$ cat src/rtl/noc_pkg.sv
// Shared constants, flit header type and counter helpers for the spine switch.
package noc_pkg;

    localparam int unsigned NUM_PORTS = 4;
    localparam int unsigned PORT_W    = 2;
    localparam int unsigned ADDR_W    = 6;
    localparam int unsigned GROUP_MSB = 5;
    localparam int unsigned GROUP_LSB = 2;
    localparam int unsigned GROUP_W   = GROUP_MSB - GROUP_LSB + 1;
    localparam int unsigned CNT_W     = 8;
    localparam int unsigned EVT_W     = 3;

    // Routing part of a flit: destination carried through, plus the looked-up output.
    // The payload width is a module parameter, so the full flit
    // {data, dest, out_port} is assembled around this header in spine_switch.
    typedef struct packed {
        logic [ADDR_W-1:0] dest;
        logic [PORT_W-1:0] out_port;
    } flit_hdr_t;

    // Number of set bits in a per-port event vector.
    function automatic logic [EVT_W-1:0] count_ones(input logic [NUM_PORTS-1:0] v);
        logic [EVT_W-1:0] n;
        n = '0;
        for (int unsigned i = 0; i < NUM_PORTS; i++) begin
            n = n + EVT_W'(v[i]);
        end
        return n;
    endfunction

    // Saturating add of an event count onto an 8-bit counter.
    function automatic logic [CNT_W-1:0] sat_add(input logic [CNT_W-1:0] a,
                                                 input logic [EVT_W-1:0] b);
        logic [CNT_W:0] s;
        s = {1'b0, a} + (CNT_W + 1)'(b);
        return s[CNT_W] ? {CNT_W{1'b1}} : s[CNT_W-1:0];
    endfunction

endpackage

$ cat src/rtl/noc_fifo.sv
// Synchronous FIFO with registered full/empty flags; pushes while full are ignored.
module noc_fifo #(
    parameter int unsigned WIDTH = 8,
    parameter int unsigned DEPTH = 4
) (
    input  logic             clk,
    input  logic             reset,
    input  logic             i_push,
    input  logic [WIDTH-1:0] i_wdata,
    input  logic             i_pop,
    output logic [WIDTH-1:0] o_rdata,
    output logic             o_full,
    output logic             o_empty
);

    localparam int unsigned AW = $clog2(DEPTH);

    logic [WIDTH-1:0] r_mem [DEPTH];
    logic [AW-1:0]    r_wr_ptr;
    logic [AW-1:0]    r_rd_ptr;
    logic [AW:0]      r_count;
    logic             r_full;
    logic             r_empty;
    logic [AW:0]      w_count_nxt;
    logic             w_do_push;
    logic             w_do_pop;

    // A full FIFO refuses a push even when it pops in the same cycle.
    assign w_do_push = i_push && !r_full;
    assign w_do_pop  = i_pop && !r_empty;

    // Occupancy after this edge, used to register the status flags.
    always_comb begin
        w_count_nxt = r_count;
        if (w_do_push && !w_do_pop) begin
            w_count_nxt = r_count + (AW + 1)'(1);
        end else if (!w_do_push && w_do_pop) begin
            w_count_nxt = r_count - (AW + 1)'(1);
        end
    end

    // Pointers, occupancy and flags.
    always_ff @(posedge clk) begin
        if (!reset) begin
            r_wr_ptr <= '0;
            r_rd_ptr <= '0;
            r_count  <= '0;
            r_full   <= 1'b0;
            r_empty  <= 1'b1;
        end else begin
            if (w_do_push) begin
                r_wr_ptr <= r_wr_ptr + AW'(1);
            end
            if (w_do_pop) begin
                r_rd_ptr <= r_rd_ptr + AW'(1);
            end
            r_count <= w_count_nxt;
            r_full  <= (w_count_nxt == (AW + 1)'(DEPTH));
            r_empty <= (w_count_nxt == '0);
        end
    end

    // Storage array; contents need no reset since the pointers gate visibility.
    always_ff @(posedge clk) begin
        if (w_do_push) begin
            r_mem[r_wr_ptr] <= i_wdata;
        end
    end

    assign o_rdata = r_mem[r_rd_ptr];
    assign o_full  = r_full;
    assign o_empty = r_empty;

endmodule

$ cat src/rtl/spine_switch.sv
// 4-port spine switch: input sampling, group routing, per-input FIFOs,
// per-output round-robin / fixed-priority arbitration and registered outputs.
module spine_switch
    import noc_pkg::*;
#(
    parameter int unsigned                  SPINE_ID    = 1,
    parameter int unsigned                  DWIDTH      = 16,
    parameter int unsigned                  FIFO_DEPTH  = 4,
    parameter logic [NUM_PORTS*GROUP_W-1:0] LEAF_GROUPS = {4'b1011, 4'b1010, 4'b1001, 4'b1000}
) (
    input  logic                        clk,
    input  logic                        reset,
    input  logic                        arb_enable,
    input  logic [NUM_PORTS*DWIDTH-1:0] leaf_in_data,
    input  logic [NUM_PORTS-1:0]        leaf_in_valid,
    input  logic [NUM_PORTS*ADDR_W-1:0] leaf_in_dest,
    output logic [NUM_PORTS*DWIDTH-1:0] leaf_out_data,
    output logic [NUM_PORTS-1:0]        leaf_out_valid,
    output logic [NUM_PORTS*ADDR_W-1:0] leaf_out_dest,
    output logic [NUM_PORTS-1:0]        fifo_full,
    output logic [NUM_PORTS-1:0]        fifo_empty,
    output logic [CNT_W-1:0]            drop_count,
    output logic [CNT_W-1:0]            unroutable_count
);

    typedef struct packed {
        logic [DWIDTH-1:0] data;
        flit_hdr_t         hdr;
    } flit_t;

    localparam int unsigned FLIT_W = $bits(flit_t);

    // SPINE_ID is an instance tag only and takes no part in routing.
    if (FIFO_DEPTH < 2 || (FIFO_DEPTH & (FIFO_DEPTH - 1)) != 0) begin : g_bad_depth
        $error("spine_switch %0d: FIFO_DEPTH must be a power of two >= 2", SPINE_ID);
    end

    logic [NUM_PORTS-1:0]        r_in_valid;
    logic [NUM_PORTS*DWIDTH-1:0] r_in_data;
    logic [NUM_PORTS*ADDR_W-1:0] r_in_dest;
    logic [NUM_PORTS*DWIDTH-1:0] r_out_data;
    logic [NUM_PORTS-1:0]        r_out_valid;
    logic [NUM_PORTS*ADDR_W-1:0] r_out_dest;
    logic [PORT_W-1:0]           r_last_grant [NUM_PORTS];
    logic [CNT_W-1:0]            r_drop_cnt;
    logic [CNT_W-1:0]            r_unr_cnt;

    logic [NUM_PORTS-1:0]        w_hit;
    logic [PORT_W-1:0]           w_route [NUM_PORTS];
    logic [NUM_PORTS-1:0]        w_push;
    logic [NUM_PORTS-1:0]        w_drop;
    logic [NUM_PORTS-1:0]        w_unroutable;
    logic [NUM_PORTS-1:0]        w_pop;
    logic [NUM_PORTS-1:0]        w_full;
    logic [NUM_PORTS-1:0]        w_empty;
    flit_t                       w_wflit [NUM_PORTS];
    flit_t                       w_head  [NUM_PORTS];
    logic [NUM_PORTS-1:0]        w_gnt_valid;
    logic [PORT_W-1:0]           w_gnt_idx [NUM_PORTS];

    // Input sampling stage; valids are held low during reset so inputs are ignored.
    always_ff @(posedge clk) begin
        if (!reset) begin
            r_in_valid <= '0;
        end else begin
            r_in_valid <= leaf_in_valid;
        end
    end

    // Payload and destination capture alongside the valids.
    always_ff @(posedge clk) begin
        r_in_data <= leaf_in_data;
        r_in_dest <= leaf_in_dest;
    end

    // Route lookup: first output whose owned group matches dest[5:2].
    always_comb begin
        w_hit = '0;
        for (int unsigned p = 0; p < NUM_PORTS; p++) begin
            w_route[p] = '0;
            for (int unsigned q = 0; q < NUM_PORTS; q++) begin
                if (!w_hit[p] &&
                    LEAF_GROUPS[q*GROUP_W +: GROUP_W] == r_in_dest[p*ADDR_W + GROUP_LSB +: GROUP_W]) begin
                    w_hit[p]   = 1'b1;
                    w_route[p] = PORT_W'(q);
                end
            end
        end
    end

    // FIFO write requests, drop and unroutable events.
    always_comb begin
        w_push       = r_in_valid & w_hit;
        w_drop       = w_push & w_full;
        w_unroutable = r_in_valid & ~w_hit;
        for (int unsigned p = 0; p < NUM_PORTS; p++) begin
            w_wflit[p].data         = r_in_data[p*DWIDTH +: DWIDTH];
            w_wflit[p].hdr.dest     = r_in_dest[p*ADDR_W +: ADDR_W];
            w_wflit[p].hdr.out_port = w_route[p];
        end
    end

    for (genvar p = 0; p < NUM_PORTS; p++) begin : g_fifo
        noc_fifo #(
            .WIDTH (FLIT_W),
            .DEPTH (FIFO_DEPTH)
        ) u_fifo (
            .clk     (clk),
            .reset   (reset),
            .i_push  (w_push[p]),
            .i_wdata (w_wflit[p]),
            .i_pop   (w_pop[p]),
            .o_rdata (w_head[p]),
            .o_full  (w_full[p]),
            .o_empty (w_empty[p])
        );
    end

    // Per-output arbitration over FIFO heads; the winning FIFO pops.
    always_comb begin
        logic [NUM_PORTS-1:0] w_req;
        logic [PORT_W-1:0]    w_idx;
        w_gnt_valid = '0;
        w_pop       = '0;
        w_req       = '0;
        w_idx       = '0;
        for (int unsigned q = 0; q < NUM_PORTS; q++) begin
            w_gnt_idx[q] = '0;
            for (int unsigned p = 0; p < NUM_PORTS; p++) begin
                w_req[p] = !w_empty[p] && (w_head[p].hdr.out_port == PORT_W'(q));
            end
            for (int unsigned i = 0; i < NUM_PORTS; i++) begin
                w_idx = arb_enable ? PORT_W'(r_last_grant[q] + PORT_W'(1) + PORT_W'(i))
                                   : PORT_W'(i);
                if (!w_gnt_valid[q] && w_req[w_idx]) begin
                    w_gnt_valid[q] = 1'b1;
                    w_gnt_idx[q]   = w_idx;
                end
            end
            if (w_gnt_valid[q]) begin
                w_pop[w_gnt_idx[q]] = 1'b1;
            end
        end
    end

    // Output registers and last-grant pointers; data holds when no grant.
    always_ff @(posedge clk) begin
        if (!reset) begin
            r_out_valid <= '0;
            r_out_data  <= '0;
            r_out_dest  <= '0;
            for (int unsigned q = 0; q < NUM_PORTS; q++) begin
                r_last_grant[q] <= PORT_W'(NUM_PORTS - 1);
            end
        end else begin
            r_out_valid <= w_gnt_valid;
            for (int unsigned q = 0; q < NUM_PORTS; q++) begin
                if (w_gnt_valid[q]) begin
                    r_out_data[q*DWIDTH +: DWIDTH] <= w_head[w_gnt_idx[q]].data;
                    r_out_dest[q*ADDR_W +: ADDR_W] <= w_head[w_gnt_idx[q]].hdr.dest;
                    r_last_grant[q]                <= w_gnt_idx[q];
                end
            end
        end
    end

    // Saturating event counters; several ports may add in one cycle.
    always_ff @(posedge clk) begin
        if (!reset) begin
            r_drop_cnt <= '0;
            r_unr_cnt  <= '0;
        end else begin
            r_drop_cnt <= sat_add(r_drop_cnt, count_ones(w_drop));
            r_unr_cnt  <= sat_add(r_unr_cnt, count_ones(w_unroutable));
        end
    end

    assign leaf_out_data    = r_out_data;
    assign leaf_out_valid   = r_out_valid;
    assign leaf_out_dest    = r_out_dest;
    assign fifo_full        = w_full;
    assign fifo_empty       = w_empty;
    assign drop_count       = r_drop_cnt;
    assign unroutable_count = r_unr_cnt;

endmodule
$ cat config.mk
export PLATFORM = asap7
export DESIGN_NAME = spine_switch
export DESIGN_NICKNAME = d
export VERILOG_FILES = /design/src/rtl/noc_pkg.sv /design/src/rtl/noc_fifo.sv /design/src/rtl/spine_switch.sv
export SDC_FILE = /design/constraint.sdc
export NUM_CORES = 1
export LEC_CHECK = 0
export ABC_AREA = 1
export CAP_MARGIN = 20
export CORE_MARGIN = 1.5
export CORE_UTILIZATION = 45
export CORNER = BC
export CTS_CLUSTER_DIAMETER = 5
export DETAILED_ROUTE_END_ITERATION = 10
export DONT_BUFFER_PORTS = 1
export PLACE_DENSITY_LB_ADDON = 0.12
export SLEW_MARGIN = 20
export SYNTH_ARGS = -nofsm -noshare
export SYNTH_HDL_FRONTEND = slang
export SYNTH_HIERARCHICAL = 1
export SYNTH_MINIMUM_KEEP_SIZE = 0
export SYNTH_SLANG_ARGS = --single-unit
$ cat constraint.sdc
# times in ps, capacitances in fF
create_clock -name clk -period 660 [get_ports clk]
set_input_delay 198 -clock clk [delete_from_list [all_inputs] [get_ports clk]]
set_output_delay 198 -clock clk [all_outputs]
set_load 10 [all_outputs]
After elaboration in Yosys (flattened, before gate mapping)
Memories as Yosys holds them, arrays and structs flattened. A register that Yosys moved wholly into a read port is not among the register bits.
Index checks and enable logic that the tools add are counted.

storage, ports and cells
  bits in writable memories = 392
  output and inout port bits = 116
  memories kept = 5
  logic and storage cells = 437
  flip-flop bits (word level) = 236

operators by class
  reduce and logical (&&, ||, !) cells = 108
  bitwise gates (word level) = 15
  mux-type cells = 175
  add/sub/neg operators = 40
  order comparisons = 28
  equality and inequality tests = 32

memory list
  name                    depth  bits a word  rd ports  clocked after Yosys merged registers in  write ports  RTL line            text
  g_fifo[0].u_fifo.r_mem  4      24           1         1                                        1            noc_fifo.sv:18      logic [WIDTH-1:0] r_mem [DEPTH];
  g_fifo[1].u_fifo.r_mem  4      24           1         1                                        1            noc_fifo.sv:18
  g_fifo[2].u_fifo.r_mem  4      24           1         1                                        1            noc_fifo.sv:18
  g_fifo[3].u_fifo.r_mem  4      24           1         1                                        1            noc_fifo.sv:18
  r_last_grant            4      2            4         0                                        4            spine_switch.sv:44  logic [PORT_W-1:0] r_last_grant [NUM_PORTS];

operators by type and width
  operator               count
  $bmux W24 S2           4
  $mux W24               8
  $mux W2                52
  $mux W1                77
  $eq A4 B4 Y1 const A   16
  $logic_and A1 B1 Y1    60
  $lt A2 B3 Y1 const B   20
  $logic_not A1 Y1       40
  $add A2 B1 Y2 const B  16
  $bmux W1 S2            16
  $mux W3                8
  $add A8 B3 Y9          2
  $add A2 B2 Y2 const B  8
  $eq A2 B2 Y1 const B   8
  $mux W4                4
  $mux W8                2
  $add A3 B1 Y3 const B  4
  $and A4 B4 Y4          3
  $eq A3 B3 Y1 const B   4
  $ge A3 B3 Y1 const B   4
  $logic_not A3 Y1       4
  $not A2 Y3             4
  $or A4 B4 Y4           3
  $sub A3 B1 Y3 const B  4
  9 further kinds        27

Longest topological paths before layout
Gate-level depths: netlist of run 1.
An unclocked memory read counts as a cell.

  depth in word-level cells = 31
  depth in mapped cells = 25

By module
Netlist of run 1, hierarchy kept.

by module, submodules not included
  module        cells an instance  times used  area each (µm²)
  noc_fifo      513                4           69.794
  spine_switch  1774               1           215.245

Worst setup path before layout of run 1
Ideal clock, no wire load.

  kind = input-to-reg
  start point = in arb_enable
  end point = reg g_fifo[1].u_fifo.r_empty
  path buffers = 3
  stages = 19
  arrival time = 518.8 ps
  slack = 126.2 ps
  path through = BUFx6f AND2x2 BUFx6f OAI21x1 NAND2x2 NAND2x2 NOR2x1 NAND2x1 NOR2x1 INVx1 NAND2x2 BUFx3 NOR2x1 OR4x1 NAND2x2 XOR2x1 XOR2x2 OAI21x1 OAI21x1

on the way
  longest elaborated chain between the ends = 29
  elaborated cells between the ends (all ways) = 138
  those cells by class = order compare: 8; mux: 94; bitwise: 3; reduce/logical: 33

RTL lines
  element                                                         RTL line                        text
  start, declared                                                 spine_switch.sv:13              input logic arb_enable,
  $mux W2                                                         spine_switch.sv:133             w_idx = arb_enable ? PORT_W'(r_last_grant[q] + PORT_W'(1) + PORT_W'(i))
  $bmux W1 S2                                                     spine_switch.sv:135             if (!w_gnt_valid[q] && w_req[w_idx]) begin
  $mux W1 (not written as such)                                   spine_switch.sv:135
  $mux W1                                                         spine_switch.sv:135
  $logic_not A1 Y1                                                spine_switch.sv:135
  $logic_and A1 B1 Y1                                             spine_switch.sv:135
  $mux W1                                                         spine_switch.sv:135
  $logic_not A1 Y1                                                spine_switch.sv:135
  (+14 left out)                                                  -
  $or A4 B4 Y4 (no source line)                                   -
  $mux W4 (*)                                                     spine_switch.sv:140             if (w_gnt_valid[q]) begin
  net w_pop[1]                                                    spine_switch.sv:53              logic [NUM_PORTS-1:0] w_pop;
  $logic_and A1 B1 Y1 (*)                                         noc_fifo.sv:30                  assign w_do_pop = i_pop && !r_empty;
  $logic_and A1 B1 Y1 / $logic_not A1 Y1 (equally long branches)  noc_fifo.sv:37, noc_fifo.sv:35
  $mux W3 / $logic_and A1 B1 Y1 (equally long branches)           noc_fifo.sv:37, noc_fifo.sv:35
  $mux W3 (*)                                                     noc_fifo.sv:35                  if (w_do_push && !w_do_pop) begin
  $logic_not A3 Y1 (*)                                            noc_fifo.sv:59                  r_empty <= (w_count_nxt == '0);
  end signal, assigned                                            noc_fifo.sv:59
  end, declared                                                   noc_fifo.sv:23                  logic r_empty;

The timed path passes the listed nets; every way through them passes the cells marked *. The select of a mux whose other input is x is not followed.
A chain may end at the register's enable or synchronous reset.

==> impl_results.md, run 1 <==
* Arr. time, crit path at 657 ps
* Initial core utilization at 45.34%
* Synth area leader: DFFHQNx1
* CTS tree: done
* Worst ir drop on vdd at 0.008375 V
* Die width at 36.15 um
* Pwr dens at 19,670 nW/um^2
* Post-DP HPWL at 8893 um
* Routed wl M4 at 1356 um
* Top cells by count, synth: NAND2x1, DFFHQNx1, OA21x2, AO21x1, INVx1
* GR Overflow Total at 0
* Sink Count at 636
* Final nets at 3,785
* Antenna cells at 0
* Synth top area share at 37.51%
* Skew-Pair Late Insertion Delay at 86 ps
* Pins Over Slew Limit at 0
* Die height at 36.15 um
* Top delay family on crit path: simple AND/OR/NAND/NOR gates
* Gate Count Post-Synth at 3,826
* Htree depth at 3
* Final hold vios at 0
* Leak pwr at 0.3450 uW
* Synthesized area at 494.4 sq um
* I/O pins at 211
* Ratio of cells with drive above 1 in the final layout at 19.91%
* Synth cell types at 34
* Antenna Violating Nets Remaining at 0
* Top cells by area, synth: DFFHQNx1, NAND2x1, OA21x2, AO21x1, AOI21x1
* Layout Utilization at 48.61%
* Type of the worst setup path: flop to flop
* DRT Wirelength at 12,660 um
* Unrepaired setup endpoints after global routing: no
* CP endpoint kind: flop
* Worst Max-Slew Pin Slew at 242.7 ps
* Die ar. at 1307 sq um
* Routed length per instance at 3.107 um
* CTS root buf: BUFx8
* Clk slew on worst S/H paths at 9 ps
* Resized Gates After CTS at 0
* Mean area per synthesized cell at 0.1292 sq um
* Final period util at 89.45%
* Design area at 530.0 sq um
* Worst EP required at 727 ps
* Row cnt at 122
* Max FO, Critical Path at 25
* Largest net degree at the start of global routing at 50
* Gpl congestion at 0.6027
* Via density at 8.120
* Status: complete, no violations
* Fillcell total at 5,338
* Worst path cell trace: BUFx3, INVx1, AO21x1, AO21x1, NAND2x1, INVx2, AOI21x1, NOR2x1, NOR2x1, NOR2x1, NAND2x1, NAND2x2, NAND2x2, INVx2, AOI22x1, NAND2x1, NAND2x2, XOR2x1, XOR2x2, OAI21x1, OAI21x1
* Yosys Warn Count at 36
* Syn nets at 3,927
* Max_cap viols at 0
* Vias in the first global route at 29,619
* Layout area overhead at 7.198%
* Peak Freq at 1694 MHz
* Setup Buffers After CTS at 0
* Fin crit period at 590.3 ps
* FF+latch count, synth at 636
* Max stage delay on crit path at 69 ps
* Startpoint types: flop
* Starting DRT DRC Count at 572
* Wire length on M2 at 4978 um
* Core area at 1090 sq um
* DP Area at 480.1 sq um
* WP buf/inv at 4
* Setup_tns at 0 ps
* Via count at 33,071
* Final setup vio count at 0
* Total GRT Usage at 11.41%
* WL M3 at 5814 um
* Hold Crit Class: flop to flop
* Port Buf Inserts at 0
* CTS max path bufs at 3
* Ys flop type: DFFHQNx1
* Post-synthesis sequential area ratio at 37.51%
* Min-Delay Startpoint: drop_count[7]$_SDFF_PN0_
* Cts hold-fix bufs at 0
* Post-synth ARST share at 0%
* Router iterations before antenna repair at 4
* Global-route wire length before repair at 18,360 um
* CP max stage cell: INVx1
* CTS Buf Count at 99
* Drt drc at 0
* Count leader, synth: NAND2x1
* Relative slew margins at 24.14%
* Clk_skew at 10.83 ps
-- worst reg2reg max path, stage delays in order (launching register included) --
cell	delay, ps
DFFHQNx1	35
BUFx3	31
INVx1	74
AO21x1	33
AO21x1	17
NAND2x1	34
INVx2	33
AOI21x1	17
NOR2x1	16
NOR2x1	14
NOR2x1	10
NAND2x1	17
NAND2x2	12
NAND2x2	44
INVx2	47
AOI22x1	22
NAND2x1	17
NAND2x2	28
XOR2x1	21
XOR2x2	29
OAI21x1	12
OAI21x1	10
-- area by class of cell --
cell class	instances	area, sq um	share of cell area, %
multi-input cells	2573	266.2	50.22
flip-flops and latches	636	185.5	34.99
clock buffers	148	43.07	8.126
inverters	315	14.32	2.701
well taps	306	8.923	1.684
clock inverters	36	6.838	1.290
repair buffers	59	5.220	0.9848
-- state kept, by name, summed over array words and instances (netlist names), 12 cells and up, named ones only --
| signal | count |
|---|---|
| g_fifo.u_fifo/r_mem | 384 |
| leaf_out_data | 64 |
| r_in_data | 64 |
| leaf_out_dest | 24 |
| r_in_dest | 24 |
| g_fifo.u_fifo/r_count | 12 |
-- cell families after synthesis --
logic type / Yosys count / share of synthesized area (%)
AO/OA/AOI/OAI: 1330 / 27.96
XOR/XNOR: 22 / 0.7254
buffers and inverters: 617 / 8.687
AND/OR/NAND/NOR: 1215 / 24.87
flip-flops: 636 / 37.51
adder cells (fa/ha/maj): 6 / 0.2477
-- final timing paths --
check / slack (ps) / cells after the start / endpoint
worst max register to register: 70 / 21 / g_fifo[3].u_fifo/o_empty$_SDFF_PN1_
worst min register to register: 41 / 1 / drop_count[7]$_SDFF_PN0_
worst max-delay path: 70 / 21 / g_fifo[3].u_fifo/o_empty$_SDFF_PN1_
worst min-delay path: 41 / 1 / drop_count[7]$_SDFF_PN0_
-- where the power goes --
part / internal [uW] / total [uW] / leakage (uW) / switching, uW
Clock: 1910 / 2770 / 0.0469 / 851
Combinational: 1830 / 5580 / 0.209 / 3750
Sequential: 1920 / 2080 / 0.0893 / 159
-- metal layers --
layer | GRT usage (%) | part of all wire (%)
M5 | 3.134 | 3.9
M4 | 3.900 | 11
M2 | 26.83 | 39
M6 | 0 | 0
M3 | 21.96 | 46
M7 | 0.07197 | 0.071
-- cells in the final DEF (no fill, tap or decap), types with 7 or more instances in the layout --
cell type  Yosys  final
INVx1        291    290
BUFx4f         9     12
NAND3x1      192    192
NOR3x1        15     15
OA21x2       404    404
INVx3         10     20
AND3x1        28     28
AND2x2        25     25
BUFx8          0      9
OR4x1         14     14
AOI21x1      265    265
BUFx16f        0     91
AOI22x1       14     14
OAI21x1      251    251
INVx5          0      7
INVx2         13     14
DFFHQNx1     636    636
XOR2x2        17     17
AO21x1       393    393
BUFx3         39     58
NAND2x1      816    813
NOR2x1        96     96
BUFx24         0     17
BUFx12         0     13
NAND2x2       20     23
-- through the flow --
stage                     hold slack, ps  setup WS, ps  cells  total power [uW]
after global placement             40.61         88.04   3889              7577
final                              40.85         69.65   4073             10420
after floorplan                    39.19         126.2   3826              6909
after detailed placement           40.50         82.51   3889              7630
after CTS                          41.21         82.75   4073             10390
after global routing               42.04         45.41   4073             10710
Power figures use the tool's default switching activity.
==> run 2, diff against run 1 <==
PLACE_DENSITY_LB_ADDON = default   (was 0.12)
==> impl_results.md, run 2 (synthesis results as in run 1) <==
* Htree depth at 3 (unchanged)
* Unrepaired setup endpoints after global routing: no (unchanged)
* Clk_skew at 12.45 ps (was 10.83 ps)
* CTS Buf Count at 102 (was 99)
* DRT Wirelength at 12,090 um (was 12,660 um)
* Final nets at 3,790 (was 3,785)
* CP most frequent cell: NAND2x1
* Multi-input gate area at 266.2 sq um (unchanged)
* Startpoint types: flop (unchanged)
* Pwr dens at 19,450 nW/um^2 (was 19,670 nW/um^2)
* Initial core utilization at 45.34% (unchanged)
* Sink Count at 636 (unchanged)
* GR Overflow Total at 0 (unchanged)
* Peak Freq at 1725 MHz (was 1694 MHz)
* Die height at 36.15 um (unchanged)
* Design Power at 10,290 uW (was 10,420 uW)
* Fin crit period at 579.6 ps (was 590.3 ps)
* Leak pwr at 0.3440 uW (was 0.3450 uW)
* Routed wl M4 at 1279 um (was 1356 um)
* CTS tree: done (unchanged)
* Row cnt at 122 (unchanged)
* Skew-Pair Late Insertion Delay at 87 ps (was 86 ps)
* Most common cell after layout, fill and taps aside: NAND2x1 (unchanged)
* Via count at 32,461 (was 33,071)
* Wire length on M2 at 4892 um (was 4978 um)
* Biggest register: g_fifo.u_fifo/r_mem (unchanged)
* Worst EP required at 729 ps (was 727 ps)
* Register area at 185.5 sq um (unchanged)
* WP buf/inv at 4 (unchanged)
* Max_cap viols at 0 (unchanged)
* Arr. time, crit path at 649 ps (was 657 ps)
* Setup Buffers After CTS at 0 (unchanged)
* Fillcell total at 5,604 (was 5,338)
* Global-route wire length before repair at 17,440 um (was 18,360 um)
* Vias in the first global route at 27,921 (was 29,619)
* Antenna Violating Nets Remaining at 0 (unchanged)
* Largest register FFs at 384 (unchanged)
* Core area at 1090 sq um (unchanged)
* Die width at 36.15 um (unchanged)
* Largest net degree at the start of global routing at 50 (unchanged)
* Most frequent cells in the layout: NAND2x1, DFFHQNx1, OA21x2 (unchanged)
* Gpl congestion at 0.5966 (was 0.6027)
* Max FO, Critical Path at 25 (unchanged)
* Worst hold slack at 40.98 ps (was 40.85 ps)
* Status: complete, no violations (unchanged)
* Cts hold-fix bufs at 0 (unchanged)
* Final setup vio count at 0 (unchanged)
* Post-DP HPWL at 8461 um (was 8893 um)
* Final period util at 87.81% (was 89.45%)
* Top delay family on crit path: simple AND/OR/NAND/NOR gates (unchanged)
* Pins Over Slew Limit at 0 (unchanged)
* Starting DRT DRC Count at 503 (was 572)
* Worst Max-Slew Pin Slew at 213.9 ps (was 242.7 ps)
* Worst ir drop on vdd at 0.007953 V (was 0.008375 V)
* Drt drc at 0 (unchanged)
* Min-Delay Startpoint: r_in_data[3]$_DFF_P_ (was drop_count[7]$_SDFF_PN0_)
* Die ar. at 1307 sq um (unchanged)
* Ratio of cells with drive above 1 in the final layout at 20.03% (was 19.91%)
* Setup_tns at 0 ps (unchanged)
* Clk slew on worst S/H paths at 9 ps (about the same)
* Total GRT Usage at 10.83% (was 11.41%)
* Layout area overhead at 7.033% (was 7.198%)
* Router iterations before antenna repair at 6 (was 4)
* CTS root buf: BUFx8 (unchanged)
* Worst path cell trace: BUFx3, INVx1, BUFx3, AO21x1, AO21x1, NAND2x1, NOR2x1, NAND2x1, NAND2x1, AOI21x1, NOR2x1, INVx1, NAND2x1, NAND2x2, NAND2x1, OA22x2, NAND2x1, NAND2x2, XOR2x1, XOR2x2, OAI21x1, OAI21x1 (was BUFx3, INVx1, AO21x1, AO21x1, NAND2x1, INVx2, AOI21x1, NOR2x1, NOR2x1, NOR2x1, NAND2x1, NAND2x2, NAND2x2, INVx2, AOI22x1, NAND2x1, NAND2x2, XOR2x1, XOR2x2, OAI21x1, OAI21x1)
* CP max stage cell: NAND2x2 (was INVx1)
* Port Buf Inserts at 0 (unchanged)
* CTS max path bufs at 3 (unchanged)
* Via density at 7.956 (was 8.120)
* Antenna cells at 0 (unchanged)
* Routed length per instance at 2.962 um (was 3.107 um)
* WL M3 at 5503 um (was 5814 um)
* Max stage delay on crit path at 45 ps (was 69 ps)
* CP endpoint kind: flop (unchanged)
* Resized Gates After CTS at 0 (unchanged)
* Final hold vios at 0 (unchanged)
* Relative slew margins at 33.15% (was 24.14%)
* I/O pins at 211 (unchanged)
* Type of the worst setup path: flop to flop (unchanged)
* Hold Crit Class: flop to flop (unchanged)
-- run 2: changes by cell type in the layout (fill, tap and decap cells not counted), moves of 3 or more --
cell | before | now
BUFx3 | 58 | 55
INVx5 | 7 | 11
BUFx16f | 91 | 94
BUFx12 | 13 | 9
BUFx2 | 6 | 3
CKINVDCx6p67 | 3 | 0
BUFx24 | 17 | 12
INVx3 | 20 | 26
CKINVDCx5p33 | 4 | 8
BUFx6f | 1 | 6
-- run 2: per-stage QoR --
stage                     util (%)  instances  instance area [sq um]  setup slack [ps]
after floorplan                  -       3826                  494.4             126.2
after global placement       44.07       3891                  480.6             78.40
after detailed placement     44.07       3891                  480.6             80.14
after CTS                    48.53       4080                  529.2             90.77
after global routing         48.53       4080                  529.2             63.71
final                        48.53       4080                  529.2             80.43
-- run 2: worst paths after layout --
check / endpoint / slack, ps / depth (start not counted)
setup / recovery: g_fifo[3].u_fifo/o_empty$_SDFF_PN1_ / 80 / 22
hold / removal: g_fifo[0].u_fifo/r_mem[3][11]$_DFFE_PP_ / 41 / 2
setup reg to reg: g_fifo[3].u_fifo/o_empty$_SDFF_PN1_ / 80 / 22
hold reg to reg: g_fifo[0].u_fifo/r_mem[3][11]$_DFFE_PP_ / 41 / 2
-- run 2: cell type report --
cell class	instances	share of cell area, %
Clock buffer	140	7.712
Clock inverter	49	1.480
Inverter	315	2.703
Multi-Input combinational cell	2573	50.30
Sequential cell	636	35.05
Tap cell	306	1.686
Timing Repair Buffer	61	1.074
-- run 2: power by group --
part | leakage (uW) | total [uW] | internal [uW] | switching [uW]
combinational | 0.209 | 5530 | 1800 | 3730
sequential | 0.0893 | 2080 | 1920 | 159
clock | 0.0453 | 2690 | 1820 | 864
total | 0.344 | 10300 | 5540 | 4760
-- run 2: routing by layer --
metal / track usage, % / vias to the layer above / part of all wire [%]
M1: - / 12272 / -
M2: 25.92 / 18127 / 40
M3: 20.61 / 1727 / 46
M4: 3.915 / 335 / 11
M5: 2.656 / 0 / 3.4
M6: 0 / 0 / 0
M7: 0 / - / 0
-- run 2: worst min-delay path: stages, from the launching register on --
cell and delay (ps):
DFFHQNx1 34, INVx1 10, OA21x2 18
==> run 3, diff against run 2 <==
CORE_ASPECT_RATIO = 1.2   (was default)
SKIP_LAST_GASP = 1   (was default)
==> impl_results.md, run 3 (synthesis results as in run 1) <==
* Initial core utilization at 45.19% (was 45.34%)
* Via density at 7.893 (was 7.956)
* Via count at 32,409 (was 32,461)
* Drt drc at 0 (unchanged)
* Port Buf Inserts at 0 (unchanged)
* Resized Gates After CTS at 0 (unchanged)
* Post-DP HPWL at 8583 um (was 8461 um)
* Arr. time, crit path at 650 ps (was 649 ps)
* Antenna Violating Nets Remaining at 0 (unchanged)
* GR Overflow Total at 0 (unchanged)
* Routed length per instance at 2.968 um (was 2.962 um)
* Hold Crit Class: flop to flop (unchanged)
* Ratio of cells with drive above 1 in the final layout at 19.97% (was 20.03%)
* Worst path cell trace: INVx1, AO21x1, AO21x1, NAND2x1, INVx2, OAI21x1, NAND2x1, NAND2x1, NAND2x1, NAND2x2, BUFx3, INVx1, BUFx3, OAI21x1, AOI21x1, OAI21x1, AOI21x1 (was BUFx3, INVx1, BUFx3, AO21x1, AO21x1, NAND2x1, NOR2x1, NAND2x1, NAND2x1, AOI21x1, NOR2x1, INVx1, NAND2x1, NAND2x2, NAND2x1, OA22x2, NAND2x1, NAND2x2, XOR2x1, XOR2x2, OAI21x1, OAI21x1)
* Total GRT Usage at 11.00% (was 10.83%)
* Largest register FFs at 384 (unchanged)
* Pins Over Slew Limit at 0 (unchanged)
* Sink Count at 636 (unchanged)
* Final period util at 88.00% (was 87.81%)
* CP max stage cell: DFFHQNx1 (was NAND2x2)
* Htree depth at 3 (unchanged)
* CTS tree: done (unchanged)
* Relative slew margins at 25.19% (was 33.15%)
* Status: complete, no violations (unchanged)
* Clk_skew at 10.00 ps (was 12.45 ps)
* Clk slew on worst S/H paths at 9 ps (about the same)
* Leak pwr at 0.3414 uW (was 0.3440 uW)
* Design Power at 10,100 uW (was 10,290 uW)
* Layout area overhead at 6.930% (was 7.033%)
* Setup_tns at 0 ps (unchanged)
* Biggest register: g_fifo.u_fifo/r_mem (unchanged)
* Antenna cells at 0 (unchanged)
* Die ar. at 1307 sq um (about the same)
* Cts hold-fix bufs at 0 (unchanged)
* Pwr dens at 19,100 nW/um^2 (was 19,450 nW/um^2)
* Largest net degree at the start of global routing at 49 (was 50)
* Core area at 1094 sq um (was 1090 sq um)
* Final nets at 3,791 (was 3,790)
* Row cnt at 134 (was 122)
* Worst Max-Slew Pin Slew at 239.4 ps (was 213.9 ps)
* I/O pins at 211 (unchanged)
* DRT Wirelength at 12,190 um (was 12,090 um)
* Peak Freq at 1722 MHz (was 1725 MHz)
* Die width at 33.26 um (was 36.15 um)
* Most common cell after layout, fill and taps aside: NAND2x1 (unchanged)
* Startpoint types: flop (unchanged)
* Vias in the first global route at 28,073 (was 27,921)
* Max_cap viols at 0 (unchanged)
* Skew-Pair Late Insertion Delay at 85 ps (was 87 ps)
* Gpl congestion at 0.5904 (was 0.5966)
* WP buf/inv at 5 (was 4)
* Most frequent cells in the layout: NAND2x1, DFFHQNx1, OA21x2 (unchanged)
* Top delay family on crit path: buffers and inverters (was simple AND/OR/NAND/NOR gates)
* Starting DRT DRC Count at 540 (was 503)
* Max FO, Critical Path at 42 (was 25)
* Final hold vios at 0 (unchanged)
* CP most frequent cell: NAND2x1 (unchanged)
* Global-route wire length before repair at 17,600 um (was 17,440 um)
* CTS Buf Count at 97 (was 102)
* CTS max path bufs at 3 (unchanged)
* Setup Buffers After CTS at 0 (unchanged)
* Type of the worst setup path: flop to flop (unchanged)
* Fillcell total at 5,585 (was 5,604)
* Router iterations before antenna repair at 6 (unchanged)
* CTS root buf: BUFx8 (unchanged)
* Fin crit period at 580.8 ps (was 579.6 ps)
* Worst hold slack at 40.69 ps (was 40.98 ps)
* Die height at 39.31 um (was 36.15 um)
* Max stage delay on crit path at 75 ps (was 45 ps)
* Worst EP required at 729 ps (about the same)
* Unrepaired setup endpoints after global routing: no (unchanged)
* Final setup vio count at 0 (unchanged)
* CP endpoint kind: flop (unchanged)
* Worst ir drop on vdd at 0.008698 V (was 0.007953 V)
==> run 3: final timing paths <==
kind | from | end | slack [ps] | cells past startpoint
max | flop | leaf_out_dest[19]$_SDFFE_PN0P_ | 79 | 17
min | drop_count[7]$_SDFF_PN0_ | drop_count[7]$_SDFF_PN0_ | 41 | 1
max reg2reg | flop | leaf_out_dest[19]$_SDFFE_PN0P_ | 79 | 17
min reg2reg | drop_count[7]$_SDFF_PN0_ | drop_count[7]$_SDFF_PN0_ | 41 | 1
==> run 3: through the flow <==
stage | util, % | setup slack [ps] | area [sq um] | cells
floorplan | - | 126.2 | 494.4 | 3826
global placement | 44.04 | 72.05 | 481.9 | 3926
detailed placement | 44.04 | 79.91 | 481.9 | 3926
CTS | 48.29 | 88.10 | 528.4 | 4105
global route | 48.32 | 58.36 | 528.7 | 4106
finish | 48.32 | 79.20 | 528.7 | 4106
==> run 3: cell type report <==
| cell class | instances | area [sq um] | area share [%] |
|---|---|---|---|
| Multi-Input combinational cell | 2573 | 266.2 | 50.35 |
| Sequential cell | 636 | 185.5 | 35.08 |
| Clock buffer | 132 | 37.63 | 7.118 |
| Inverter | 315 | 14.32 | 2.708 |
| Tap cell | 336 | 9.798 | 1.853 |
| Clock inverter | 47 | 8.850 | 1.674 |
| Timing Repair Buffer | 67 | 6.444 | 1.219 |
==> run 3: power by group <==
| part | internal [uW] | switching, uW |
|---|---|---|
| logic | 1810 | 3680 |
| registers | 1920 | 163 |
| clock network | 1670 | 848 |
| total | 5400 | 4700 |
==> run 3: per-layer routing <==
layer / track usage, % / vias to the layer above / wire length, um
M7: 0 / - / 0
M6: 0 / 0 / 7
M5: 3.121 / 2 / 466
M4: 3.938 / 299 / 1300
M3: 21.79 / 1652 / 5781
M2: 24.93 / 18187 / 4631
M1: - / 12269 / -
